--- src/rtl/id_ex_stage.sv ---
// Decode->execute pipeline register with operand forwarding, load-use stall,
// writeback snooping and a valid/ready handshake on both sides.
package id_ex_pkg;
   typedef enum logic [3:0] {
      alu_add  = 4'd0,
      alu_and  = 4'd1,
      alu_or   = 4'd2,
      alu_xor  = 4'd3,
      alu_sll  = 4'd4,
      alu_srl  = 4'd5,
      alu_sra  = 4'd6,
      alu_slt  = 4'd7,
      alu_sltu = 4'd8
   } alu_op_t;
endpackage

module id_ex_stage
   import id_ex_pkg::*;
#(
   parameter int unsigned Width    = 32,
   parameter int unsigned RegAddrW = 5
) (
   input  logic                clk,
   input  logic                rst_n,
   input  logic                flush,
   input  logic                in_valid,
   output logic                in_ready,
   input  logic [Width-1:0]    in_pc,
   input  alu_op_t             in_op,
   input  logic                in_invert_b,
   input  logic [RegAddrW-1:0] in_rs1,
   input  logic [RegAddrW-1:0] in_rs2,
   input  logic                in_rs1_used,
   input  logic                in_rs2_used,
   input  logic [Width-1:0]    in_rs1_val,
   input  logic [Width-1:0]    in_rs2_val,
   input  logic [Width-1:0]    in_imm,
   input  logic                in_use_pc,
   input  logic                in_use_imm,
   input  logic [RegAddrW-1:0] in_rd,
   input  logic                in_wb_en,
   input  logic                in_is_load,
   input  logic                exm_wb_en,
   input  logic [RegAddrW-1:0] exm_rd,
   input  logic [Width-1:0]    exm_data,
   input  logic                exm_data_ok,
   input  logic                wb_en,
   input  logic [RegAddrW-1:0] wb_rd,
   input  logic [Width-1:0]    wb_data,
   output logic                out_valid,
   input  logic                out_ready,
   output alu_op_t             out_op,
   output logic [Width-1:0]    out_a,
   output logic [Width-1:0]    out_b,
   output logic                out_invert_b,
   output logic [Width-1:0]    out_store_data,
   output logic [Width-1:0]    out_pc,
   output logic [RegAddrW-1:0] out_rd,
   output logic                out_wb_en,
   output logic                out_is_load
);

   logic                valid_q, valid_d;
   logic [Width-1:0]    pc_q, pc_d;
   alu_op_t             op_q, op_d;
   logic                invert_b_q, invert_b_d;
   logic [RegAddrW-1:0] rs1_q, rs1_d, rs2_q, rs2_d;
   logic                rs1_used_q, rs1_used_d, rs2_used_q, rs2_used_d;
   logic [Width-1:0]    rs1_val_q, rs1_val_d, rs2_val_q, rs2_val_d;
   logic [Width-1:0]    imm_q, imm_d;
   logic                use_pc_q, use_pc_d, use_imm_q, use_imm_d;
   logic [RegAddrW-1:0] rd_q, rd_d;
   logic                wb_en_q, wb_en_d;
   logic                is_load_q, is_load_d;

   logic             hazard_c;
   logic             out_fire_c;
   logic             capture_c;
   logic [Width-1:0] fwd1_c, fwd2_c;

   // Writeback value for a register if it is being written this cycle.
   function automatic logic [Width-1:0] wb_pick(input logic [RegAddrW-1:0] rs,
                                                input logic [Width-1:0]    val);
      if (wb_en && (wb_rd != '0) && (wb_rd == rs)) return wb_data;
      return val;
   endfunction

   // EX/MEM beats writeback; x0 reads as zero regardless of what was captured.
   function automatic logic [Width-1:0] fwd(input logic [RegAddrW-1:0] rs,
                                            input logic [Width-1:0]    val);
      if (rs == '0) return '0;
      if (exm_wb_en && (exm_rd == rs)) return exm_data;
      return wb_pick(rs, val);
   endfunction

   always_comb begin
      hazard_c = valid_q && !exm_data_ok && exm_wb_en &&
                 ((rs1_used_q && (rs1_q != '0) && (exm_rd == rs1_q)) ||
                  (rs2_used_q && (rs2_q != '0) && (exm_rd == rs2_q)));
      out_valid  = valid_q && !hazard_c;
      out_fire_c = out_valid && out_ready;
      in_ready   = !flush && (!valid_q || out_fire_c);
      capture_c  = in_valid && in_ready;
      fwd1_c     = fwd(rs1_q, rs1_val_q);
      fwd2_c     = fwd(rs2_q, rs2_val_q);
   end

   assign out_op         = op_q;
   assign out_a          = use_pc_q  ? pc_q  : fwd1_c;
   assign out_b          = use_imm_q ? imm_q : fwd2_c;
   assign out_invert_b   = invert_b_q;
   assign out_store_data = fwd2_c;
   assign out_pc         = pc_q;
   assign out_rd         = rd_q;
   assign out_wb_en      = wb_en_q;
   assign out_is_load    = is_load_q;

   // Next-state: flush dominates, then capture, then drain on fire; held operands snoop writeback.
   always_comb begin
      valid_d    = valid_q;
      pc_d       = pc_q;
      op_d       = op_q;
      invert_b_d = invert_b_q;
      rs1_d      = rs1_q;
      rs2_d      = rs2_q;
      rs1_used_d = rs1_used_q;
      rs2_used_d = rs2_used_q;
      rs1_val_d  = wb_pick(rs1_q, rs1_val_q);
      rs2_val_d  = wb_pick(rs2_q, rs2_val_q);
      imm_d      = imm_q;
      use_pc_d   = use_pc_q;
      use_imm_d  = use_imm_q;
      rd_d       = rd_q;
      wb_en_d    = wb_en_q;
      is_load_d  = is_load_q;
      if (flush) begin
         valid_d = 1'b0;
      end else if (capture_c) begin
         valid_d    = 1'b1;
         pc_d       = in_pc;
         op_d       = in_op;
         invert_b_d = in_invert_b;
         rs1_d      = in_rs1;
         rs2_d      = in_rs2;
         rs1_used_d = in_rs1_used;
         rs2_used_d = in_rs2_used;
         rs1_val_d  = wb_pick(in_rs1, in_rs1_val);
         rs2_val_d  = wb_pick(in_rs2, in_rs2_val);
         imm_d      = in_imm;
         use_pc_d   = in_use_pc;
         use_imm_d  = in_use_imm;
         rd_d       = in_rd;
         wb_en_d    = in_wb_en;
         is_load_d  = in_is_load;
      end else if (out_fire_c) begin
         valid_d = 1'b0;
      end
   end

   always_ff @(posedge clk or negedge rst_n) begin
      if (!rst_n) begin
         valid_q    <= 1'b0;
         pc_q       <= '0;
         op_q       <= alu_add;
         invert_b_q <= 1'b0;
         rs1_q      <= '0;
         rs2_q      <= '0;
         rs1_used_q <= 1'b0;
         rs2_used_q <= 1'b0;
         rs1_val_q  <= '0;
         rs2_val_q  <= '0;
         imm_q      <= '0;
         use_pc_q   <= 1'b0;
         use_imm_q  <= 1'b0;
         rd_q       <= '0;
         wb_en_q    <= 1'b0;
         is_load_q  <= 1'b0;
      end else begin
         valid_q    <= valid_d;
         pc_q       <= pc_d;
         op_q       <= op_d;
         invert_b_q <= invert_b_d;
         rs1_q      <= rs1_d;
         rs2_q      <= rs2_d;
         rs1_used_q <= rs1_used_d;
         rs2_used_q <= rs2_used_d;
         rs1_val_q  <= rs1_val_d;
         rs2_val_q  <= rs2_val_d;
         imm_q      <= imm_d;
         use_pc_q   <= use_pc_d;
         use_imm_q  <= use_imm_d;
         rd_q       <= rd_d;
         wb_en_q    <= wb_en_d;
         is_load_q  <= is_load_d;
      end
   end

endmodule
--- config.mk ---
export PLATFORM = asap7
export DESIGN_NAME = id_ex_stage
export DESIGN_NICKNAME = d
export VERILOG_FILES = /design/src/rtl/id_ex_stage.sv
export SDC_FILE = /design/constraint.sdc
export NUM_CORES = 1
export LEC_CHECK = 0
export BUFFER_PORTS_ARGS = -buffer_cell BUFx2_ASAP7_75t_R
export CAP_MARGIN = 5
export CELL_PAD_IN_SITES_DETAIL_PLACEMENT = 0
export CELL_PAD_IN_SITES_GLOBAL_PLACEMENT = 1
export CORE_ASPECT_RATIO = 1.4
export CORE_UTILIZATION = 44
export CORNER = TC
export CTS_CLUSTER_DIAMETER = 8
export DETAILED_ROUTE_END_ITERATION = 10
export PLACE_DENSITY = 0.94
export SYNTH_ARGS = -nofsm -noshare
export SYNTH_HDL_FRONTEND = slang
export SYNTH_SLANG_ARGS = --single-unit
export TNS_END_PERCENT = 5
--- constraint.sdc ---
# times in ps, capacitances in fF
create_clock -name clk -period 610 [get_ports clk]
set_input_delay 61 -clock clk [delete_from_list [all_inputs] [get_ports clk]]
set_output_delay 61 -clock clk [all_outputs]
set_load 1 [all_outputs]
==> results.md, run 1 <==
- Synth Register Bits: 155
- Starting Density: 44.6%
- Footprint of the multi-input gates: 78.3 sq um
- Pleak: 0.138 uW
- M3 Wirelength: 2560 um
- Dpl hpwl: 3450 um
- Max Root-Sink Buffers: 2
- CTS resizes: 0
- First-pass GRT wire length: 7670 um
- FF-to-FF setup slack: 127 ps
- Worst R2R Path Depth: 6
- Antenna cells: 0
- Failing checks: max-slew violations
- Fin Setup TNS: 0 ps
- Gpl congestion: 0.566
- Clock share of power: 29.6%
- Crit start category: flop
- Max-cap violations: 0
- Worst EP arrival: 493 ps
- Max FO, Critical Path: 17
- Row count: 81
- Number of synthesis warnings: 1
- CTS buffer count: 17
- Layout cell share with drive strength beyond 1: 41.5%
- Clk sinks: 155
- Overflow after GRT: 0
- Slew margin rel.: -12.6%
- Area leader, netlist: DFFASRHQNx1
- Vias in the first global route: 13695
- Ys async rst share: 100%
- Switching Share: 33.7%
- RSZ-0062 raised after global routing: false
- Top cells by area, synth: DFFASRHQNx1 38%, AND3x1 11%, AO21x1 11%
- P per Cell Area: 6290 mW/mm^2
- Tmin final: 554 ps
- Combinational Power Share: 42.0%
- Fin crit share: 90.9%
- Number of H-tree levels: 4
- P_int: 827 uW
- Cell Count, Final, Fillers Out: 1865
- Sequential cell fraction of total power: 28.4%
- Post-route core utilization: 57.7%
- WL M2: 1560 um
- Die X: 17.8 um
- Hold Path End: use_imm_q
- Port-buffer cells: 377
- CTS tree: built
- Crit Path Class: flop to output pin
- Least-Margin Pin Slew: 360 ps
- Largest net degree at the start of global routing: 156
- Fmax achieved: 1.80 GHz
- Synth unique cells: 33
- Crit end category: output pin
- I/O pin count: 378
- Via count: 14947
- Via density: 8.01
- Remaining DRCs: 0
- DRT antenna net count: 0
- Clk_skew: 7.78 ps
- P&R area growth vs syn: 29.2%
- M4 WL: 737 um
- Synth top area share: 38.3%
- Total power draw: 1250 uW
- # setup viols final: 0
- Slew Viols, Final: 53
- CTS Root Cell: BUFx8
- Status: finished with violations
- Syn avg cell area: 0.131 sq um
- Most common cell in the synthesized netlist: AND3x1
- Top cells by count, synth: 190 x AND3x1, 189 x AO21x1, 160 x INVx1, 155 x DFFASRHQNx1, 126 x OA21x2
- Clk pin slew, worst setup/hold paths: 15 ps
- Final hold violations: 0
- Die Area: 428 sq um
- Final #Nets: 1926
- DR iter-0 viols: 563
- Core ar.: 344 sq um
- Clk Latency, worst-skew pair: 81 ps
- Critical Path RT: 549 ps
- Global router's overall resource usage: 14.2%
- Sequential share of the synthesized area: 38.3%
- Maximum vdd drop: 3.08 mV
- Ys flop type: DFFASRHQNx1
- Psw: 420 uW
- Placed cell count: 1757
- DIE HEIGHT: 24.1 um
- WL/cell: 2.81 um
- Post-Route WL: 5240 um
- Hold Path Class: input port to flop
- R2r endpoint: rs2_val_q[23]
- Final Hold Slack: 3.39 ps
- Storage cell area: 58.8 sq um
- Mapped Area: 153 sq um
- Cell count after synthesis: 1168
- Initial DRT Pass Iterations: 5
- Hold Startpoint: in_use_imm
- Worst r2r src: rs1_q[0]
- Final-layout fill cell count: 1836
- Hold-critical path depth: 2
-- power groups by stage --
stage / clock network, uW / logic [uW] / registers [uW]
floorplan: 0 / 352 / 355
global placement: 0 / 507 / 359
detailed placement: 0 / 510 / 359
CTS: 371 / 520 / 354
global route: 381 / 543 / 357
finish: 369 / 524 / 354
-- sequential cells by signal, summed over array words and instances, names as in the netlist --
signal and count:
rs1_q 5, rs2_used_q 1, out_pc 32, out_op 4
rs1_val_q 32, out_invert_b 1, rs1_used_q 1, out_rd 5
imm_q 32, use_imm_q 1, rs2_val_q 32, out_wb_en 1
rs2_q 5, use_pc_q 1, valid_q 1, out_is_load 1
-- worst max-delay path, cell delays in order, from the launching register on --
cell and delay (ps):
DFFASRHQNx1 75, XOR2x2 42, AND5x2 45, AOI211x1 97
BUFx3 67, AO222x2 52, BUFx2 21
-- cells by family (layout without fill, tap and decap cells) --
| family | Yosys count | after routing | share of synthesized area, % |
|---|---|---|---|
| compound gates | 451 | 451 | 32.7 |
| xor+xnor | 30 | 30 | 3.14 |
| buf+inv | 282 | 663 | 10.7 |
| flops | 155 | 155 | 38.3 |
| other cells | 1 | 155 | 0.0285 |
| simple gates | 249 | 249 | 15.2 |
-- metal layers --
metal | vias up | global-route usage (%)
M7 | - | 0
M6 | 0 | 0
M5 | 2 | 6.58
M4 | 314 | 4.48
M3 | 1606 | 29.1
M2 | 7880 | 29.5
M1 | 5145 | -
-- metrics by stage --
step           setup WS (ps)  cell area (sq um)
6_report                55.6                198
2_1_floorplan            269                160
3_5_place_dp             143                185
5_1_grt                 46.7                198
4_1_cts                 57.8                198
3_3_place_gp             143                185
-- worst max-delay path by stage --
stage               startpoint        end  cells past startpoint
finish                rs1_q[0]  out_a[18]                      6
global route          rs1_q[0]  out_a[16]                      6
CTS                   rs1_q[0]  out_a[28]                      6
detailed placement    wb_rd[3]  out_a[17]                      8
global placement      wb_rd[3]  out_a[17]                      8
floorplan             rs2_q[4]  out_b[31]                      6
-- layout by cell type, fill, tap and decap left out, types with 10 or more instances in the layout --
master       synthesis  layout
BUFx2               96     452
AND3x1             190     190
AO21x1             189     188
INVx1              160     160
DFFASRHQNx1        155     155
TIEHIx1              1     155
OA21x2             126     126
AO221x1             94      94
AND4x1              32      32
AO222x2             32      32
XOR2x2              20      20
BUFx16f              0      16
BUFx3               24      14
XNOR2x2             10      10
-- cell type report --
class	instances	share of cell area, %
flip-flops and latches	155	29.6
clock buffers	20	2.97
multi-input cells	730	39.5
clock inverters	12	0.853
well taps	162	2.38
tie cells	155	3.42
inverters	160	3.53
repair buffers	471	17.7
-- repair_timing --
item | 4_1_cts | 5_1_grt
setup buffers | 0 | 0
endpoints found under the hold margin | 67 | 9
hold buffers | 67 | 9
No activity file was read; power rests on OpenSTA's default activity.
==> run 2: changes to the inputs <==
--- a/config.mk
+++ b/config.mk
@@ -5,16 +5,17 @@
 export SDC_FILE = /design/constraint.sdc
 export NUM_CORES = 1
 export LEC_CHECK = 0
+export ABC_AREA = 1
 export BUFFER_PORTS_ARGS = -buffer_cell BUFx2_ASAP7_75t_R
 export CAP_MARGIN = 5
 export CELL_PAD_IN_SITES_DETAIL_PLACEMENT = 0
 export CELL_PAD_IN_SITES_GLOBAL_PLACEMENT = 1
 export CORE_ASPECT_RATIO = 1.4
-export CORE_UTILIZATION = 44
+export CORE_UTILIZATION = 45
 export CORNER = TC
 export CTS_CLUSTER_DIAMETER = 8
 export DETAILED_ROUTE_END_ITERATION = 10
-export PLACE_DENSITY = 0.94
+export PLACE_DENSITY = 0.92
 export SYNTH_ARGS = -nofsm -noshare
 export SYNTH_HDL_FRONTEND = slang
 export SYNTH_SLANG_ARGS = --single-unit
==> run 2 against run 1 <==
  * The run now ends clean
  * Clock skew increased by 0.24 ps
  * Synthesized cell count increased by 34%
  * Critical path type unchanged
  * Via count increased by 4.8%
  * Die area increased by 24%
  * Non-clock buffer count decreased by 48
==> results.md, run 2 <==
- CTS buffer count: 17
- M3 Wirelength: 2710 um
- Overflow after GRT: 0
- Synth top area share: 29.5%
- Fin Setup TNS: 0 ps
- WL M2: 1900 um
- Placed cell count: 2178
- Pleak: 0.161 uW
- Synth unique cells: 26
- Gpl congestion: 0.601
- Global router's overall resource usage: 12.7%
- CP delay by family, top: simple AND/OR/NAND/NOR gates
- Via density: 7.03
- CP Buf/Inv Count: 2
- Dpl hpwl: 4220 um
- Most frequent cells in the layout: 394 x BUFx2, 318 x NAND2x1, 256 x OAI21x1, 217 x INVx1, 160 x NAND3x1
- Vias in the first global route: 14633
- Fmax achieved: 1.72 GHz
- Clk pin slew, worst setup/hold paths: 16 ps
- CP dominant cell by count: OAI21x1
- Via count: 15663
- CTS Root Cell: BUFx8
- Starting Density: 45.8%
- Slew margin rel.: 8.89%
- P&R area growth vs syn: 19.4%
- Tmin final: 580 ps
- Sequential share of the synthesized area: 29.5%
- P per Cell Area: 5240 mW/mm^2
- Max Root-Sink Buffers: 2
- Fin crit share: 95.1%
- Largest net degree at the start of global routing: 156
- Core ar.: 435 sq um
- DRT antenna net count: 0
- Initial DRT Pass Iterations: 4
- Syn avg cell area: 0.128 sq um
- Die Area: 532 sq um
- Top cells by area, synth: DFFASRHQNx1 29%, OAI21x1 15%, NAND2x1 14%
- Ys async rst share: 100%
- Slowest-stage cell, CP: AND2x2
- Maximum vdd drop: 2.60 mV
- Row count: 91
- Final hold violations: 0
- Ys flop type: DFFASRHQNx1
- Final #Nets: 2269
- Crit Path Class: flop to output pin
- Clk sinks: 155
- Remaining DRCs: 0
- Hold Path Class: input port to flop
- I/O pin count: 378
- Area leader, netlist: DFFASRHQNx1
- Cell Count, Final, Fillers Out: 2228
- Most common cell after layout, fill and taps aside: BUFx2
- Number of synthesis warnings: 1
- Layout cell share with drive strength beyond 1: 29.4%
- DIE HEIGHT: 26.9 um
- Status: complete, no violations
- Post-Route WL: 5610 um
- Critical-path cell list: XNOR2x2 > OR3x1 > NOR2x1 > AND2x2 > BUFx6f > NAND2x1 > OAI21x1 > OAI21x1 > AOI21x1 > BUFx2
- DR iter-0 viols: 280
- RSZ-0062 raised after global routing: false
- First-pass GRT wire length: 8360 um
- Number of H-tree levels: 4
- # setup viols final: 0
- WL/cell: 2.52 um
- Clk_skew: 8.02 ps
- Top cells by count, synth: 318 x NAND2x1, 256 x OAI21x1, 219 x INVx1, 160 x NAND3x1, 155 x DFFASRHQNx1
- Crit start category: flop
- Port-buffer cells: 377
- Least-Margin Pin Slew: 292 ps
- Mapped Area: 199 sq um
- Slowest stage delay, CP: 86 ps
- Crit end category: output pin
- Max-cap violations: 0
- CTS tree: built
- Most common cell in the synthesized netlist: NAND2x1
- Cell count after synthesis: 1561
- Antenna cells: 0
- Slew Viols, Final: 0
- Critical Path RT: 549 ps
- M4 WL: 719 um
- Worst EP arrival: 519 ps
- Clk Latency, worst-skew pair: 81 ps
- Synth Register Bits: 155
- Die X: 19.8 um
- Max FO, Critical Path: 34
==> run 2: cell count changes in the layout (fill, tap and decap cells not counted), sizes merged, moves of 72 or more <==
cell   before  now
NAND2       9  318
OAI21       1  256
NOR2        2   74
NAND3       1  160
AND3      190    3
AO21      189   67
AO221      95    0
==> run 2: worst min-delay path, delay by kind of cell <==
family	cells	cell delay [ps]
and+or+nand+nor	2	24
buffers and inverters	1	16
==> run 2: final cells by class <==
| class | instances | area, sq um |
|---|---|---|
| Fill cell | 2358 | 197 |
| Multi-Input combinational cell | 1052 | 116 |
| Sequential cell | 155 | 58.8 |
| Timing Repair Buffer | 423 | 33.4 |
| Inverter | 229 | 10.2 |
| Tie cell | 155 | 6.78 |
| Clock buffer | 21 | 5.83 |
| Tap cell | 182 | 5.31 |
| Clock inverter | 11 | 1.06 |
==> run 2: logic make-up (layout without fill, tap and decap cells) <==
logic type,Yosys count,in the layout,synth area share (%)
and+or+nand+nor,569,569,31.2
AOI/OAI and AO/OA,452,452,24.8
buffers and inverters,353,684,12.0
DFF,155,155,29.5
xor gates and xnor gates,31,31,2.50
other,1,155,0.0220
==> run 2: repair_timing <==
item | in CTS | in global routing
gates resized for setup | 0 | 0
hold buffers | 16 | 1
endpoints found under the hold margin | 16 | 1
setup buffers | 0 | 0
==> run 2: final timing paths <==
| kind | startpoint | to | slack (ps) | cells past startpoint |
|---|---|---|---|---|
| max | rs2_q[4] | out_b[22] | 30 | 10 |
| min in group asynchronous | rst_n | out_pc[5] | 14 | 3 |
| min | in_op[3] | out_op[3] | 6 | 3 |
| max reg2reg | rs1_q[3] | out_pc[27] | 143 | 10 |
| min reg2reg | out_rd[1] | out_rd[1] | 66 | 3 |
| max in group asynchronous | rst_n | rs2_q[1] | 458 | 4 |
==> run 2: per-layer routing <==
| layer | track usage (%) | vias up | part of all wire, % |
|---|---|---|---|
| M5 | 4.47 | 0 | 5.0 |
| M4 | 5.03 | 209 | 13 |
| M3 | 25.1 | 1119 | 48 |
| M6 | 0 | 0 | 0 |
| M1 | - | 5753 | - |
| M7 | 0 | - | 0 |
| M2 | 27.7 | 8582 | 34 |
==> run 2: power breakdown <==
group	internal (uW)	leakage [uW]	switching (uW)
registers	311	0.0265	24.2
logic	235	0.124	319
clock network	210	0.0104	147
total	756	0.161	490
==> run 2: stage by stage <==
step | hold WS, ps | util [%] | worst slack [ps] | total power (uW) | cell area (sq um)
floorplan | 39.8 | - | 258 | 744 | 206
global placement | 66.4 | 52.7 | 115 | 888 | 229
detailed placement | 67.1 | 52.7 | 109 | 892 | 229
CTS | 0.0698 | 54.5 | 36.8 | 1250 | 237
global route | 1.89 | 54.6 | 6.17 | 1290 | 238
finish | 5.63 | 54.6 | 30.2 | 1250 | 238
